<file path="src/rtl/io_bank_pkg.sv">
// io_bank_pkg
// Shared definitions for the memory-mapped output port bank:
//   - op alias encodings carried in addr[9:8]
//   - address field positions used by the decoder
//   - pulse channel FSM state encoding
//   - apply_op helper that evaluates one write alias on a 32-bit word
package io_bank_pkg;

  typedef enum logic [1:0] {
    OP_WRITE = 2'b00,
    OP_SET   = 2'b01,
    OP_CLR   = 2'b10,
    OP_TGL   = 2'b11
  } io_op_e;

  typedef enum logic {
    PULSE_IDLE   = 1'b0,
    PULSE_ACTIVE = 1'b1
  } pulse_state_e;

  // Word index lives in addr[7:2]; the op alias in addr[9:8].
  localparam int IDX_LSB = 2;
  localparam int IDX_MSB = 7;
  localparam int IDX_W   = IDX_MSB - IDX_LSB + 1;
  localparam int OP_LSB  = 8;
  localparam int OP_MSB  = 9;
  localparam int BUS_W   = 32;

  function automatic logic [BUS_W-1:0] apply_op(
    input io_op_e           op,
    input logic [BUS_W-1:0] cur,
    input logic [BUS_W-1:0] d
  );
    logic [BUS_W-1:0] res;
    case (op)
      OP_WRITE: res = d;
      OP_SET:   res = cur | d;
      OP_CLR:   res = cur & ~d;
      default:  res = cur ^ d;
    endcase
    return res;
  endfunction

endpackage

</file>
<file path="src/rtl/io_pulse_channel.sv">
// io_pulse_channel
// Auto-clearing pulse output. A write hit ORs the write data into the
// pulse register and (re)arms a down-counter for PULSE_CYCLES cycles; when
// the counter expires the register clears and the channel returns to IDLE.
// Ports:
//   io_clk     in   clock, rising edge
//   resetn     in   asynchronous active-low reset
//   wr_hit     in   write strobe already qualified by the address decoder
//   wr_data    in   DATA_W bits to OR into the pulse register
//   pulse_out  out  DATA_W pulse register value (0 while IDLE)
module io_pulse_channel
  import io_bank_pkg::*;
#(
  parameter int DATA_W       = 32,
  parameter int PULSE_CYCLES = 16
) (
  input  logic              io_clk,
  input  logic              resetn,
  input  logic              wr_hit,
  input  logic [DATA_W-1:0] wr_data,
  output logic [DATA_W-1:0] pulse_out
);

  localparam int CNT_W = $clog2(PULSE_CYCLES + 1);
  localparam logic [CNT_W-1:0] CNT_LOAD = CNT_W'(PULSE_CYCLES);
  localparam logic [CNT_W-1:0] CNT_LAST = CNT_W'(1);

  pulse_state_e      state_q, state_d;
  logic [CNT_W-1:0]  cnt_q, cnt_d;
  logic [DATA_W-1:0] pulse_q, pulse_d;

  always_ff @(posedge io_clk or negedge resetn) begin
    if (!resetn) begin
      state_q <= PULSE_IDLE;
      cnt_q   <= '0;
      pulse_q <= '0;
    end else begin
      state_q <= state_d;
      cnt_q   <= cnt_d;
      pulse_q <= pulse_d;
    end
  end

  always_comb begin
    state_d = state_q;
    cnt_d   = cnt_q;
    pulse_d = pulse_q;
    case (state_q)
      PULSE_ACTIVE: begin
        if (cnt_q == CNT_LAST) begin
          state_d = PULSE_IDLE;
          cnt_d   = '0;
          pulse_d = '0;
        end else begin
          cnt_d = cnt_q - CNT_LAST;
        end
      end
      default: begin
        pulse_d = '0;
      end
    endcase
    // A write wins over expiry in the same cycle and always rearms,
    // even when the data is zero.
    if (wr_hit) begin
      state_d = PULSE_ACTIVE;
      cnt_d   = CNT_LOAD;
      pulse_d = pulse_q | wr_data;
    end
  end

  assign pulse_out = pulse_q;

endmodule

</file>
<file path="src/rtl/io_output_bank.sv">
// io_output_bank
// Memory-mapped bank of NPORTS registered output ports plus one pulse
// channel, written from the MEM stage with write/set/clear/toggle aliases
// selected by addr[9:8], and a one-cycle-latency registered readback.
// Ports:
//   io_clk           in   clock, rising edge
//   resetn           in   asynchronous active-low reset
//   addr             in   byte address, addr[9:2] decoded
//   datain           in   write data, low DATA_W bits used
//   write_io_enable  in   write qualifier
//   read_io_enable   in   readback qualifier
//   out_ports        out  port i at [i*DATA_W +: DATA_W]
//   out_wr           out  per-port strobe, high the cycle after a write hit
//   pulse_out        out  auto-clearing pulse channel
//   rdata            out  registered readback, zero-extended
//   rvalid           out  rdata valid this cycle
module io_output_bank
  import io_bank_pkg::*;
#(
  parameter int         NPORTS       = 4,
  parameter int         DATA_W       = 32,
  parameter logic [7:0] BASE_ADDR    = 8'h80,
  parameter int         PULSE_CYCLES = 16
) (
  input  logic                     io_clk,
  input  logic                     resetn,
  input  logic [31:0]              addr,
  input  logic [31:0]              datain,
  input  logic                     write_io_enable,
  input  logic                     read_io_enable,
  output logic [NPORTS*DATA_W-1:0] out_ports,
  output logic [NPORTS-1:0]        out_wr,
  output logic [DATA_W-1:0]        pulse_out,
  output logic [31:0]              rdata,
  output logic                     rvalid
);

  logic [IDX_W-1:0]  idx;
  io_op_e            op;
  logic [DATA_W-1:0] wdata;
  logic [NPORTS-1:0] port_sel;
  logic              pulse_hit;
  logic [DATA_W-1:0] port_q [NPORTS];
  logic [DATA_W-1:0] port_d [NPORTS];
  logic [NPORTS-1:0] out_wr_q;
  logic [31:0]       rd_word;
  logic [31:0]       rdata_q;
  logic              rvalid_q;
  logic              unused_bits;

  // Subtracting the base index makes the hit window relocatable; an
  // address below the base wraps to a large index and simply misses.
  assign idx   = addr[IDX_MSB:IDX_LSB] - BASE_ADDR[IDX_MSB:IDX_LSB];
  assign op    = io_op_e'(addr[OP_MSB:OP_LSB]);
  assign wdata = datain[DATA_W-1:0];

  assign unused_bits = ^{addr[31:OP_MSB+1], addr[IDX_LSB-1:0], datain};

  always_comb begin
    port_sel = '0;
    for (int i = 0; i < NPORTS; i++) begin
      port_sel[i] = (idx == IDX_W'(i));
    end
    pulse_hit = (idx == IDX_W'(NPORTS));
  end

  always_comb begin
    for (int i = 0; i < NPORTS; i++) begin
      port_d[i] = DATA_W'(apply_op(op, BUS_W'(port_q[i]), BUS_W'(wdata)));
    end
  end

  always_ff @(posedge io_clk or negedge resetn) begin
    if (!resetn) begin
      for (int i = 0; i < NPORTS; i++) begin
        port_q[i] <= '0;
      end
      out_wr_q <= '0;
    end else begin
      out_wr_q <= '0;
      if (write_io_enable) begin
        for (int i = 0; i < NPORTS; i++) begin
          if (port_sel[i]) begin
            port_q[i]   <= port_d[i];
            out_wr_q[i] <= 1'b1;
          end
        end
      end
    end
  end

  io_pulse_channel #(
    .DATA_W       (DATA_W),
    .PULSE_CYCLES (PULSE_CYCLES)
  ) u_pulse (
    .io_clk    (io_clk),
    .resetn    (resetn),
    .wr_hit    (write_io_enable & pulse_hit),
    .wr_data   (wdata),
    .pulse_out (pulse_out)
  );

  // Readback uses the current register values, so a same-cycle write is
  // not visible until the following read.
  always_comb begin
    rd_word = '0;
    for (int i = 0; i < NPORTS; i++) begin
      if (port_sel[i]) begin
        rd_word[DATA_W-1:0] = port_q[i];
      end
    end
    if (pulse_hit) begin
      rd_word[DATA_W-1:0] = pulse_out;
    end
  end

  always_ff @(posedge io_clk or negedge resetn) begin
    if (!resetn) begin
      rdata_q  <= '0;
      rvalid_q <= 1'b0;
    end else begin
      rvalid_q <= read_io_enable;
      rdata_q  <= read_io_enable ? rd_word : '0;
    end
  end

  for (genvar g = 0; g < NPORTS; g++) begin : g_out
    assign out_ports[g*DATA_W +: DATA_W] = port_q[g];
  end

  assign out_wr = out_wr_q;
  assign rdata  = rdata_q;
  assign rvalid = rvalid_q;

endmodule

</file>
<file path="config.mk">
export PLATFORM = asap7
export DESIGN_NAME = io_output_bank
export DESIGN_NICKNAME = d
export VERILOG_FILES = /design/src/rtl/io_bank_pkg.sv /design/src/rtl/io_pulse_channel.sv /design/src/rtl/io_output_bank.sv
export SDC_FILE = /design/constraint.sdc
export NUM_CORES = 1
export LEC_CHECK = 0
export ABC_AREA = 1
export BUFFER_PORTS_ARGS = -buffer_cell BUFx2_ASAP7_75t_R
export CELL_PAD_IN_SITES_DETAIL_PLACEMENT = 0
export CELL_PAD_IN_SITES_GLOBAL_PLACEMENT = 2
export CORE_ASPECT_RATIO = 1.25
export CORE_MARGIN = 1
export CORE_UTILIZATION = 40
export CORNER = BC
export DETAILED_ROUTE_END_ITERATION = 7
export GPL_TIMING_DRIVEN = 0
export PLACE_DENSITY = 0.95
export SKIP_CTS_REPAIR_TIMING = 1
export SYNTH_ARGS = -nofsm -noshare
export SYNTH_HDL_FRONTEND = slang
export SYNTH_SLANG_ARGS = --single-unit
</file>
<file path="constraint.sdc">
# times in ps, capacitances in fF
create_clock -name io_clk -period 470 [get_ports io_clk]
set_input_delay 47 -clock io_clk [delete_from_list [all_inputs] [get_ports io_clk]]
set_output_delay 47 -clock io_clk [all_outputs]
set_load 2 [all_outputs]
</file>
=== Yosys cells after proc, flatten, opt, wreduce, memory -nomap -nowiden ===
Cells that the tools add are included.

* Memory bits (writable): 0
* Word-level logic and storage cells: 66
* Flip-flop bits (word level): 203
* Memories kept: 0
* ROM bits: 0
* Bits in latches: 0

* Mux-type cells: 24
* Eq/ne operators: 8
* Magnitude comparators: 0
* Reduce and logical (&&, ||, !) cells: 7
* Bitwise operators: 15
* Div/mod/pow operators: 0
* Multiply operators: 0
* Add/sub/neg operators: 2
* Shift-type cells: 0

{| class="wikitable"
|+ Operator list
! kind !! number
|-
| one-hot mux 32 bit (3 select lines) || 4
|-
| 2-to-1 mux 32 bit || 9
|-
| bitwise OR 32 bit || 5
|-
| bitwise AND 32 bit || 4
|-
| XOR 32 bit || 4
|-
| inverter 32 bit || 1
|-
| 2-to-1 mux 5 bit || 3
|-
| equality test 6 x 2 -> 1 bit (second input constant) || 2
|-
| AND reduction 2 bit || 4
|-
| 2-to-1 mux 1 bit || 7
|-
| equality test 6 x 1 -> 1 bit (second input constant) || 1
|-
| equality test 6 x 3 -> 1 bit (second input constant) || 1
|-
| logical NOT 6 bit || 1
|-
| subtractor 6 bit (second input constant) || 1
|-
| equality test 5 x 1 -> 1 bit (second input constant) || 1
|-
| subtractor 5 x 1 -> 5 bit (second input constant) || 1
|-
| 2-to-1 mux 4 bit || 1
|-
| != test 3 x 2 -> 1 bit (second input constant) || 1
|-
| equality test 2 x 1 -> 1 bit (second input constant) || 1
|-
| equality test 2 bit (second input constant) || 1
|-
| logical NOT 2 bit || 1
|-
| nonzero test 2 bit || 1
|-
| bitwise AND 1 bit || 1
|}

=== Depth between registers and ports, before layout ===
Gate-level depths: netlist (run 1).

* Depth in word-level cells: 8
* Depth in mapped cells: 9

=== Cells and area by module ===
A second synthesis (run 1) with hierarchy kept.

* Cells, all modules: 1655
* Area, all modules: 212.693 µm²

{| class="wikitable"
|+ Modules (own cells, without submodules)
! module !! area an instance (µm²) !! instances !! cells an instance
|-
| io_output_bank || 185.312 || 1 || 1484
|-
| io_pulse_channel || 27.381 || 1 || 171
|}

=== Least setup slack after synthesis (run 1) ===
Ideal clock, no wire load.

* Path type: input port to flip-flop
* Start point: input port addr[2]
* End point: register port_q (netlist bit out_ports[33])
* Arrival: 180.4 ps
* Stages on the path: 9
* Path buffers: 3
* Slack: 274.5 ps
* Cell sequence: BUFx4f -> INVx4 -> OR2x2 -> BUFx3 -> NOR2x1 -> AND2x4 -> INVx3 -> BUFx6f -> OAI21x1

* Cells in the longest elaborated chain, start to end: 3

{| class="wikitable"
|+ Ends and longest elaborated chain
! element !! RTL line !! text
|-
| start, declared || io_output_bank.sv:27 || <nowiki>input logic [31:0] addr,</nowiki>
|-
| subtractor 6 bit || io_output_bank.sv:53 || <nowiki>assign idx = addr[IDX_MSB:IDX_LSB] - BASE_ADDR[IDX_MSB:IDX_LSB];</nowiki>
|-
| equality test 6 x 1 -> 1 bit || io_output_bank.sv:62 || <nowiki>port_sel[i] = (idx == IDX_W'(i));</nowiki>
|-
| AND reduction 2 bit (no line) || n/a ||
|-
| end signal, assigned by index || io_output_bank.sv:84 || <nowiki>port_q[i] <= port_d[i];</nowiki>
|-
| end, declared || io_output_bank.sv:43 || <nowiki>logic [DATA_W-1:0] port_q [NPORTS];</nowiki>
|}

No other way between the ends.
A chain may end at the register's enable or synchronous reset.

=== Worst setup path after layout (run 1) ===
* Start point: register port_q (netlist bit out_ports[98])
* End point: output port out_ports[98]

{| class="wikitable"
|+ RTL lines
! element !! RTL line !! text
|-
| end, declared || io_output_bank.sv:31 || <nowiki>output logic [NPORTS*DATA_W-1:0] out_ports,</nowiki>
|}

No word-level cell between the ends.

==> results of run 1 <==
==> where the power goes <==
group          switching [uW]  leakage (uW)  internal (uW)
Sequential                102        0.0224            575
Clock                     241       0.00450            272
Combinational             372        0.0921            239
==> how the worst max path moves through the flow <==
stage	startpoint	depth (start not counted)	end	slack, ps
finish	out_ports[98]$_DFFE_PN0P_	2	out_ports[98]	263
global route	out_ports[127]$_DFFE_PN0P_	2	out_ports[127]	257
CTS	out_ports[92]$_DFFE_PN0P_	2	out_ports[92]	262
detailed placement	addr[7]	8	out_ports[56]$_DFFE_PN0P_	230
global placement	resetn	1	out_wr[1]$_DFF_PN0_	139
floorplan	addr[2]	9	out_ports[33]$_DFFE_PN0P_	275
==> state kept, by name, indices dropped and copies added, names as in the netlist <==
name and count:
u_pulse.cnt_q 5, u_pulse.state_q 1, out_wr 4, rvalid 1, u_pulse.pulse_out 32, out_ports 128, rdata 32
==> Yosys cell counts (all sizes together) <==
master       n  area (um^2)
AO21       193         16.9
NAND2      295         26.0
XNOR2        1        0.160
AOI21       36         4.20
AO22        64         8.40
INV        274         12.1
BUF        104         8.19
NAND3        3        0.612
OAI21      161         18.8
AND3         1       0.0875
AND2        35         3.12
NOR3       160         25.7
TIEHI        1       0.0437
DFFASRHQN  203         77.0
OR2          3        0.262
NOR2        73         6.44
OA21         2        0.204
AND4         1        0.102
==> metrics by stage <==
step | hold slack [ps] | total power (uW) | setup slack, ps | utilization
2_1_floorplan | 30.1 | 1120 | 275 | -
3_5_place_dp | 45.3 | 1300 | 230 | 0.466
6_report | 4.01 | 1800 | 263 | 0.475
3_3_place_gp | 44.8 | 1290 | 139 | 0.464
5_1_grt | 3.20 | 1850 | 257 | 0.475
4_1_cts | -17.7 | 1800 | 262 | 0.475
==> routing by layer <==
layer / part of all wire / track usage
M7: 0 / 0
M6: 0 / 0
M5: 0.039 / 0.0312
M4: 0.094 / 0.0246
M3: 0.52 / 0.272
M2: 0.35 / 0.276
==> final cells by class <==
type	instances	area [um^2]
fill	2841	271
multi-input combinational	1028	111
sequential	203	77.0
timing repair buffer	244	18.3
inverter	274	12.1
tie	203	8.88
buffer	104	8.19
tap	188	5.48
clock buffer	20	4.67
==> cell families after synthesis <==
| group | Yosys count |
|---|---|
| buf+inv | 378 |
| flops | 203 |
| simple gates | 571 |
| compound gates | 456 |
| xor+xnor | 1 |
| other cells | 1 |
==> cells in the final DEF, fill, tap and decap left out <==
cell / synthesis / final
BUFx8: 0 / 4
OR2x2: 3 / 3
INVx1: 271 / 271
AOI21x1: 36 / 36
AND2x2: 34 / 34
OAI21x1: 161 / 161
BUFx3: 21 / 21
DFFASRHQNx1: 203 / 203
BUFx12: 0 / 2
XNOR2x2: 1 / 1
NAND2x1: 292 / 292
INVx4: 1 / 1
AND2x4: 1 / 1
INVx3: 1 / 1
TIEHIx1: 1 / 203
BUFx6f: 3 / 3
INVx2: 1 / 1
AND4x1: 1 / 1
OA21x2: 2 / 2
NAND3x1: 2 / 2
BUFx16f: 0 / 12
AND3x1: 1 / 1
AO22x1: 64 / 64
NOR2x1: 72 / 72
NAND2x2: 3 / 3
NOR3x1: 160 / 160
BUFx5: 1 / 2
NOR2x2: 1 / 1
BUFx4f: 1 / 1
BUFx2: 78 / 323
AO21x1: 193 / 193
NAND3x2: 1 / 1
==> worst max-delay path, cell delays in order (launching register included) <==
cell and delay [ps]:
DFFASRHQNx1 52, INVx1 23, BUFx2 21
==> results.md, run 1 <==
* Placer Congestion at 0.598
* Remaining Overflow, GRT at 0
* Ports at 265
* Fin Clk Skew at 4.79 ps
* Routed wire length at 6.53 mm
* Worst Reg2Reg Path Length in Cells at 5
* Core area at 517 um^2
* Via count at 16800
* WL/cell at 2.88 um
* HP Class: input pin to async pin
* Final setup viols at 0
* Cts bufs inserted at 13
* Final Hold Fails at 0
* Die H at 27.5 um
* Clock transition at path regs at 15 ps
* Cell Pwr Density at 7340 nW/um^2
* Post-layout net count at 2139
* Worst-Skew Late Latency at 62 ps
* Die area at 616 um^2
* Tot GR Track Use at 0.125
* Mapped Cells at 1610
* Starting Density at 0.403
* Vias in the first global route at 15100
* Fmax at 4.82 GHz
* WS Path Type: flop to output port
* Max-slew headroom at 0.193
* Max cap viols at 0
* WP data arrival at 160 ps
* Bufs on Longest Clock Path at 3
* Post-synthesis simple-gate area fraction at 0.299
* R2R setup slack at 300 ps
* Critical Path Sink Type: output port
* Worst R2R End: u_pulse.pulse_out[9]$_DFFE_PN0P_
* Worst r2r src: u_pulse.cnt_q[1]$_DFFE_PN0P_
* Ys Warns at 1
* Placed Instance Area at 241 um^2
* H-tree levels at 1
* Placed cell count at 2241
* Final cell count without fillers at 2264
* Leakage at 0.119 uW
* Violation count after the first detailed-route iteration at 324
* Mean Syn Cell Area at 0.129 um^2
* Crit-path max FO at 3
* Critical path required time at 423 ps
* Minimum clock period at 207 ps
* Status: completed
* Fin crit share at 0.441
* Largest family of logic cells by synthesized area: simple AND/OR/NAND/NOR gates
* RSZ-0062 raised after global routing: no
* Adder-cell area share of the yosys netlist at 0
* TNS Setup at 0 ps
* Unique masters post-synth at 29
* Register area share after synthesis at 0.370
* Post-Syn Area at 208 um^2
* Width of the die at 22.4 um
* P&R area growth vs syn at 17.9%
* First-pass iteration count of the detailed router at 4
* CTS tree: built
* Startpoint types: flop
* DRT antenna net count at 0
* DR vias/cell at 7.41
* Post-DP HPWL at 4.65 mm
* M2 Wirelength at 2.27 mm
* Row Count at 94
* ANT cells at 0
* Post-synthesis compound-gate area fraction at 0.233
* M3 wire len at 3.38 mm
* XOR/XNOR Fraction of Synth Area at 0.000770
* Worst VDD drop at 0.00279 V
* First-pass GRT wire length at 9.36 mm
* Clk sink count at 203
* Maximum number of pins on one net before global-route repair at 77
* Port Buf Inserts at 239
* Final Cell Area at 245 um^2
* Slew Limit Fails at 0
* Synthesis-stage register bit count at 203
* Share of layout cells above drive strength 1 at 0.201
* M4 Wirelength at 615 um
* Root Buffer: BUFx8
* DRC at 0
* Slew of the pin with the lowest slew margin at 258 ps
(Power assumes the default switching activity.)
==> inputs of run 2 (changes only) <==
- ABC_AREA: 1 -> 0
- CORE_UTILIZATION: 40 -> 36
- PLACE_DENSITY: 0.95 -> 0.92
- clock period: 470 -> 170 ps (I/O delays scaled with it)
==> run 2 against run 1 <==
  * The flow now finishes with violations (hold timing, setup timing)
  * Global-route usage up 0.86 points
  * Non-clock buffer count up 211
  * Sequential cell count unchanged
  * Worst hold slack worse by 6.2 ps
  * Sequential power up 120%
  * Core utilization down 2.2 points
  * Total power up 120%
  * Clock-buffer cell count down 4
  * Cell count down 4.3%
  * Synthesized area down 0.83%
  * Critical path type is now flop to flop
  * Largest cell class unchanged
  * Largest power group unchanged
==> results.md, run 2 <==
* M4 Wirelength at 1.19 mm (+94%)
* R2R setup slack at -8 ps (-307 ps)
* Share of layout cells above drive strength 1 at 0.449 (+0.248)
* WP data arrival at 235 ps (+75 ps)
* Bufs on Longest Clock Path at 3 (unchanged)
* WL/cell at 3.70 um (+28%)
* RSZ-0062 raised after global routing: yes
* ANT cells at 0 (unchanged)
* Violation count after the first detailed-route iteration at 675 (+110%)
* Placed cell count at 1970 (-12%)
* Placer Congestion at 0.645 (+7.9%)
* Port Buf Inserts at 207 (-13%)
* Fillers at 2914 (+2.6%)
* Synthesis-stage register bit count at 203 (unchanged)
* Post-DP HPWL at 5.66 mm (+22%)
* Largest register FFs at 128 (unchanged)
* Startpoint types: flop
* DRT antenna net count at 0 (unchanged)
* Unique masters post-synth at 34 (+17%)
* Max cap viols at 0 (unchanged)
* Status: finished with violations
* CTS tree: built
* Remaining Overflow, GRT at 0 (unchanged)
* WS Path Type: flop to flop
* Minimum clock period at 178 ps
* Die H at 28.8 um (+4.6%)
* Clock power frac at 0.368 (+0.084)
* Width of the die at 23.4 um (+4.5%)
* Core area at 566 um^2 (+9.5%)
* Final Hold Fails at 1 (+1)
* Cts bufs inserted at 13 (unchanged)
* Clock transition at path regs at 18 ps (+4 ps)
* Final setup viols at 27 (+27)
* Final cell count without fillers at 2166 (-4.3%)
* Area contributors post-synth: DFFASRHQNx1 37%, AO211x2 13%, AO32x1 9.0%
* Commonest non-fill, non-tap cell in the layout: BUFx2
* Failing checks: hold timing, setup timing
* Register area share after synthesis at 0.373 (+0.00311)
* HP Class: input pin to flop
* Critical Path Sink Type: flop
* Hold path depth at 4
* Die area at 674 um^2 (+9.3%)
* Routed wire length at 8.01 mm (+23%)
* Worst R2R End: u_pulse.pulse_out[17]$_DFFE_PN0P_
* Sw frac at 0.350 (-0.0470)
* Worst-Skew Late Latency at 66 ps (+4 ps)
* Post-layout net count at 2033 (-5.0%)
* Post-Syn Area at 206 um^2 (-0.83%)
* P&R area growth vs syn at 24.1%
* Multi-input gate area at 105 um^2 (-5.0%)
* Highest metal used: M6
* Most frequent cells after synthesis: 239 x INVx1, 203 x DFFASRHQNx1, 160 x AO32x1, 141 x BUFx2, 113 x AO211x2
* Final worst setup slack at -7.82 ps (-270 ps)
* First-pass GRT wire length at 10.8 mm (+15%)
* Crit-path max FO at 10 (+7)
* M3 wire len at 3.92 mm (+16%)
* Row Count at 98 (+4.3%)
* Mean Syn Cell Area at 0.151 um^2 (+17%)
* Starting Density at 0.365 (-0.0381)
* Via count at 19300 (+15%)
* Main synth FF type: DFFASRHQNx1
* Sequential cell area at 77.0 um^2 (unchanged)
* Fin crit share at 1.05
* Yosys top cell area share at 0.373 (+0.00311)
* Hold Crit Endpoint: out_ports[103]$_DFFE_PN0P_
* Worst Reg2Reg Path Length in Cells at 5 (unchanged)
* Cell Pwr Density at 15300 nW/um^2 (+110%)
* Asr flop ratio synth at 1.00 (unchanged)
* Root Buffer: BUFx8
* Fin Clk Skew at 6.27 ps (+1.48 ps)
* Internal power at 2540 uW (+130%)
* Ports at 265 (unchanged)
* Mapped Cells at 1363 (-15%)
* Gate power share at 0.252 (-0.088)
* Most frequent cells in the layout: 424 x BUFx2, 215 x INVx1, 203 x DFFASRHQNx1, 203 x TIEHIx1, 160 x AO32x1
* DRC at 0 (unchanged)
* Maximum number of pins on one net before global-route repair at 75 (-2.6%)
* Largest stage delay, worst path at 47 ps (-5 ps)
* Slew of the pin with the lowest slew margin at 229 ps (-28.8 ps)
* Worst r2r src: u_pulse.cnt_q[0]$_DFFE_PN0P_
* Worst VDD drop at 0.00985 V (+250%)
* Critical path required time at 228 ps (-195 ps)
* M2 Wirelength at 2.50 mm (+10%)
* Final Cell Area at 256 um^2 (+4.4%)
* Top-count cell post-synth: INVx1
* Reg power frac at 0.380 (+0.004)
* Hold_sp: datain[7]
* Max-slew headroom at 0.283 (+0.0900)
* Crit-path cells: INVx1, AND5x1, OAI22x1, BUFx6f, AO32x1
* Slew Limit Fails at 0 (unchanged)
* DR vias/cell at 8.92 (+20%)
* Placed Instance Area at 237 um^2 (-1.6%)
* Tot GR Track Use at 0.133 (+0.00864)
* Vias in the first global route at 16000 (+6.0%)
* First-pass iteration count of the detailed router at 4 (unchanged)
* H-tree levels at 1 (unchanged)
* Psw at 1370 uW (+91%)
* Largest area contributor in the netlist: DFFASRHQNx1
* Fmax at 5.62 GHz
* Ys Warns at 1 (unchanged)
* Clk sink count at 203 (unchanged)
* Worst path slowest cell: DFFASRHQNx1
* Hold slack at -2.22 ps (-6.23 ps)
* Leakage at 0.145 uW (+21%)
## run 2: cell count changes after synthesis, moves of 63 or more
cell     previous run  this run
NOR2x1             72         4
NAND2x1           292        41
AO211x2             0       113
AO21x1            193         4
AO32x1              0       160
AND5x1              0        67
BUFx2              78       141
NOR3x1            160         0
AO22x1             64         0
OAI21x1           161         0
## run 2: power groups by stage
| stage | clock [uW] | combinational [uW] | sequential, uW |
|---|---|---|---|
| 6_report | 1440 | 985 | 1490 |
| 3_3_place_gp | 0 | 832 | 1540 |
| 3_5_place_dp | 0 | 849 | 1520 |
| 4_1_cts | 1430 | 850 | 1490 |
| 5_1_grt | 1480 | 1010 | 1490 |
| 2_1_floorplan | 0 | 614 | 1520 |
## run 2: critical path: cells and delay by family (launching register included)
family | cells | cell delay (ps)
AOI/OAI and AO/OA | 2 | 49
DFF | 1 | 47
buffers and inverters | 2 | 37
and+or+nand+nor | 1 | 30
## run 2: worst max path at each step
stage,startpoint,to,slack [ps],cells past startpoint
2_1_floorplan,addr[8],out_ports[15]$_DFFE_PN0P_,12,6
3_3_place_gp,resetn,rdata[17]$_DFF_PN0_,-128,1
3_5_place_dp,addr[3],rdata[30]$_DFF_PN0_,-32,7
4_1_cts,u_pulse.cnt_q[0]$_DFFE_PN0P_,u_pulse.pulse_out[17]$_DFFE_PN0P_,-18,5
5_1_grt,u_pulse.cnt_q[0]$_DFFE_PN0P_,u_pulse.pulse_out[17]$_DFFE_PN0P_,-8,5
6_report,u_pulse.cnt_q[0]$_DFFE_PN0P_,u_pulse.pulse_out[17]$_DFFE_PN0P_,-8,5
## run 2: through the flow
| step | TNS [ps] | power (uW) | hold WS [ps] | setup slack, ps | util |
|---|---|---|---|---|---|
| after global routing | -166 | 3970 | -0.0734 | -8.34 | 0.453 |
| after CTS | -356 | 3770 | -50.9 | -17.7 | 0.427 |
| final | -104 | 3910 | -2.22 | -7.82 | 0.453 |
| after detailed placement | -3495 | 2370 | 19.0 | -32.2 | 0.418 |
| after global placement | -26089 | 2380 | 19.1 | -128 | 0.417 |
| after floorplan | 0 | 2130 | 0.0965 | 12.2 | - |
## run 2: final cells by class
class | instances | area share
plain buffers | 174 | 0.0535
well taps | 196 | 0.0223
flip-flops and latches | 203 | 0.300
tie cells | 203 | 0.0347
clock buffers | 16 | 0.0168
multi-input cells | 745 | 0.411
clock inverters | 4 | 0.00154
repair buffers | 385 | 0.117
inverters | 240 | 0.0424
## run 2: metal layers
metal	global-route usage	vias up
M7	0	-
M6	0	0
M5	0.0438	8
M4	0.0461	294
M3	0.277	2135
M2	0.284	10700
M1	-	6145
## run 2: kinds of logic (layout without fill, tap and decap cells)
| group | after synthesis | after routing | share of synthesized area |
|---|---|---|---|
| compound gates | 505 | 505 | 0.394 |
| buf+inv | 414 | 819 | 0.117 |
| simple gates | 238 | 238 | 0.115 |
| flops | 203 | 203 | 0.373 |
| xor+xnor | 2 | 2 | 0.00155 |
| other cells | 1 | 203 | 0.000212 |
==> inputs of run 3 (changes only) <==
==> constraint.sdc (replaced) <==
# times in ps, capacitances in fF
create_clock -name io_clk -period 170 [get_ports io_clk]
set_input_delay 25.5 -clock io_clk [delete_from_list [all_inputs] [get_ports io_clk]]
set_output_delay 25.5 -clock io_clk [all_outputs]
set_load 2 [all_outputs]
==> run 3 against run 2 <==
  * The run ends with setup timing unresolved
  * Combinational power grew 8%
  * Worst hold slack better by 3.3 ps
  * Sequential share of layout area decreased by 0.86 points
  * Sequential power barely moved
  * Critical path depth is 3 lower
  * Non-clock buffer count increased by 48
  * Wire length about the same
  * Clock skew is 0.15 ps lower
  * Clock power about the same
  * Critical path type is now flop to output port
  * Largest cell class unchanged
==> results.md, run 3 (synthesized netlist as in run 2, its figures left out) <==
* Status: finished with violations
* Failing checks: setup timing
* Worst path slowest cell: DFFASRHQNx1
* DRC at 0 (unchanged)
* Commonest non-fill, non-tap cell in the layout: BUFx2
* Post-DP HPWL at 5.66 mm (unchanged)
* Fin Clk Skew at 6.12 ps (-0.151 ps)
* Largest register FFs at 128 (unchanged)
* H-tree levels at 1 (unchanged)
* Minimum clock period at 179 ps (+1.15 ps)
* Vias in the first global route at 16000 (unchanged)
* Slew Limit Fails at 0 (unchanged)
* Crit-path max FO at 4 (-6)
* Max cap viols at 0 (unchanged)
* Ports at 265 (unchanged)
* HP Class: input pin to async pin
* Crit path launch: out_ports[8]$_DFFE_PN0P_
* ANT cells at 0 (unchanged)
* Core area at 566 um^2 (unchanged)
* WP depth at 2 (-3)
* Clock transition at path regs at 17 ps (-2 ps)
* Bufs on Longest Clock Path at 3 (unchanged)
* Max-slew headroom at 0.344 (+0.0607)
* Fillers at 2901 (-0.45%)
* M4 Wirelength at 1.13 mm (-4.9%)
* Routed wire length at 8.01 mm (about the same)
* WS Path Type: flop to output port
* Worst Reg2Reg Path Length in Cells at 6 (+1)
* DRT antenna net count at 0 (unchanged)
* Via count at 19400 (+0.42%)
* Port Buf Inserts at 207 (unchanged)
* Cell Pwr Density at 15100 nW/um^2 (-1.1%)
* Most frequent cells in the layout: 314 x BUFx2, 260 x BUFx3, 203 x DFFASRHQNx1, 203 x TIEHIx1, 172 x INVx1
* DR vias/cell at 8.76 (-1.8%)
* Final worst setup slack at -8.97 ps (-1.15 ps)
* RSZ-0062 raised after global routing: yes
* Placed cell count at 1970 (unchanged)
* Fmax at 5.59 GHz (-0.64%)
* Row Count at 98 (unchanged)
* Family with the most delay on the worst path: flip-flops
* Violation count after the first detailed-route iteration at 706 (+4.6%)
* Die H at 28.8 um (unchanged)
* Slew of the pin with the lowest slew margin at 210 ps (-19.4 ps)
* Placer Congestion at 0.645 (unchanged)
* Cts bufs inserted at 13 (unchanged)
* Worst VDD drop at 0.0102 V (+3.2%)
* Final Hold Fails at 0 (-1)
* M2 Wirelength at 2.51 mm (+0.44%)
* Post-layout net count at 2081 (+2.4%)
* Root Buffer: BUFx8
* Width of the die at 23.4 um (unchanged)
* First-pass iteration count of the detailed router at 4 (unchanged)
* WP data arrival at 153 ps (-82 ps)
* Leakage at 0.161 uW (+11%)
* Critical Path Sink Type: output port
* First-pass GRT wire length at 10.8 mm (unchanged)
* Startpoint types: flop
* Dpl ws at -40.7 ps (-8.50 ps)
* WP buf/inv at 2 (unchanged)
* Worst r2r src: u_pulse.cnt_q[0]$_DFFE_PN0P_
* Largest stage delay, worst path at 53 ps (+6 ps)
* Final setup viols at 58 (+110%)
* Clk sink count at 203 (unchanged)
* Hold slack at 1.07 ps (+3.29 ps)
* Post-layout util at 0.466 (+0.0134)
* Final cell count without fillers at 2214 (+2.2%)
* Critical path required time at 145 ps (-83 ps)
* M3 wire len at 3.95 mm (+0.87%)
* P&R area growth vs syn at 27.8%
* Worst-Skew Late Latency at 66 ps (about the same)
* Crit-path cells: INVx1, BUFx3
* Share of layout cells above drive strength 1 at 0.483 (+0.0344)
* WL/cell at 3.62 um (-2.1%)
* Tot GR Track Use at 0.133 (unchanged)
* Starting Density at 0.365 (unchanged)
* Die area at 674 um^2 (unchanged)
* Maximum number of pins on one net before global-route repair at 75 (unchanged)
* Fin crit share at 1.05 (+0.00678)
* Remaining Overflow, GRT at 0 (unchanged)
* CTS tree: built
* TNS Setup at -160 ps (-56.5 ps)
-- run 3: cell count changes in the layout (fill, tap and decap cells not counted) --
| cell | before | now |
|---|---|---|
| BUFx4f | 9 | 8 |
| BUFx12f | 0 | 1 |
| BUFx6f | 5 | 22 |
| INVx2 | 25 | 68 |
| INVx1 | 215 | 172 |
| BUFx2 | 424 | 314 |
| BUFx3 | 119 | 260 |
-- run 3: final cells by class --
cell class,count,area (um^2),area share
timing repair buffer,433,36.9,0.140
multi-input combinational,745,105,0.399
sequential,203,77.0,0.292
tap,196,5.72,0.0217
inverter,240,11.5,0.0436
clock buffer,16,4.32,0.0164
buffer,174,13.8,0.0523
tie,203,8.88,0.0337
clock inverter,4,0.394,0.00149
-- run 3: layer usage --
metal	GRT usage	share of wire	vias to the layer above
M6	0	0.00087	6
M4	0.0461	0.14	280
M5	0.0438	0.048	13
M7	0	0.0022	-
M2	0.284	0.31	10800
M1	-	-	6241
M3	0.277	0.49	2015
-- run 3: path summary, 6_finish.rpt --
path | end | slack [ps]
max reg2reg | u_pulse.pulse_out[11]$_DFFE_PN0P_ | -6
min | rdata[1]$_DFF_PN0_ | 1
max in group asynchronous | out_ports[81]$_DFFE_PN0P_ | 51
min in group io_clk | u_pulse.pulse_out[27]$_DFFE_PN0P_ | 2
max | out_ports[8] | -9
min reg2reg | u_pulse.pulse_out[3]$_DFFE_PN0P_ | 50
-- run 3: worst register-to-register path: cells and delay by family, from the launching register on --
family                 cells  stage delay, ps
AOI/OAI and AO/OA          2              40
buffers and inverters      3              53
and+or+nand+nor            1              30
DFF                        1              47
-- run 3: per-stage QoR --
step / power (uW) / instance area (um^2)
floorplan: 2130 / 215
global placement: 2380 / 236
detailed placement: 2370 / 237
CTS: 3770 / 241
global route: 4050 / 264
finish: 3980 / 264
-- run 3: power by group --
group | switching (uW) | internal, uW
clock | 710 | 727
sequential | 52.9 | 1430
combinational | 621 | 435
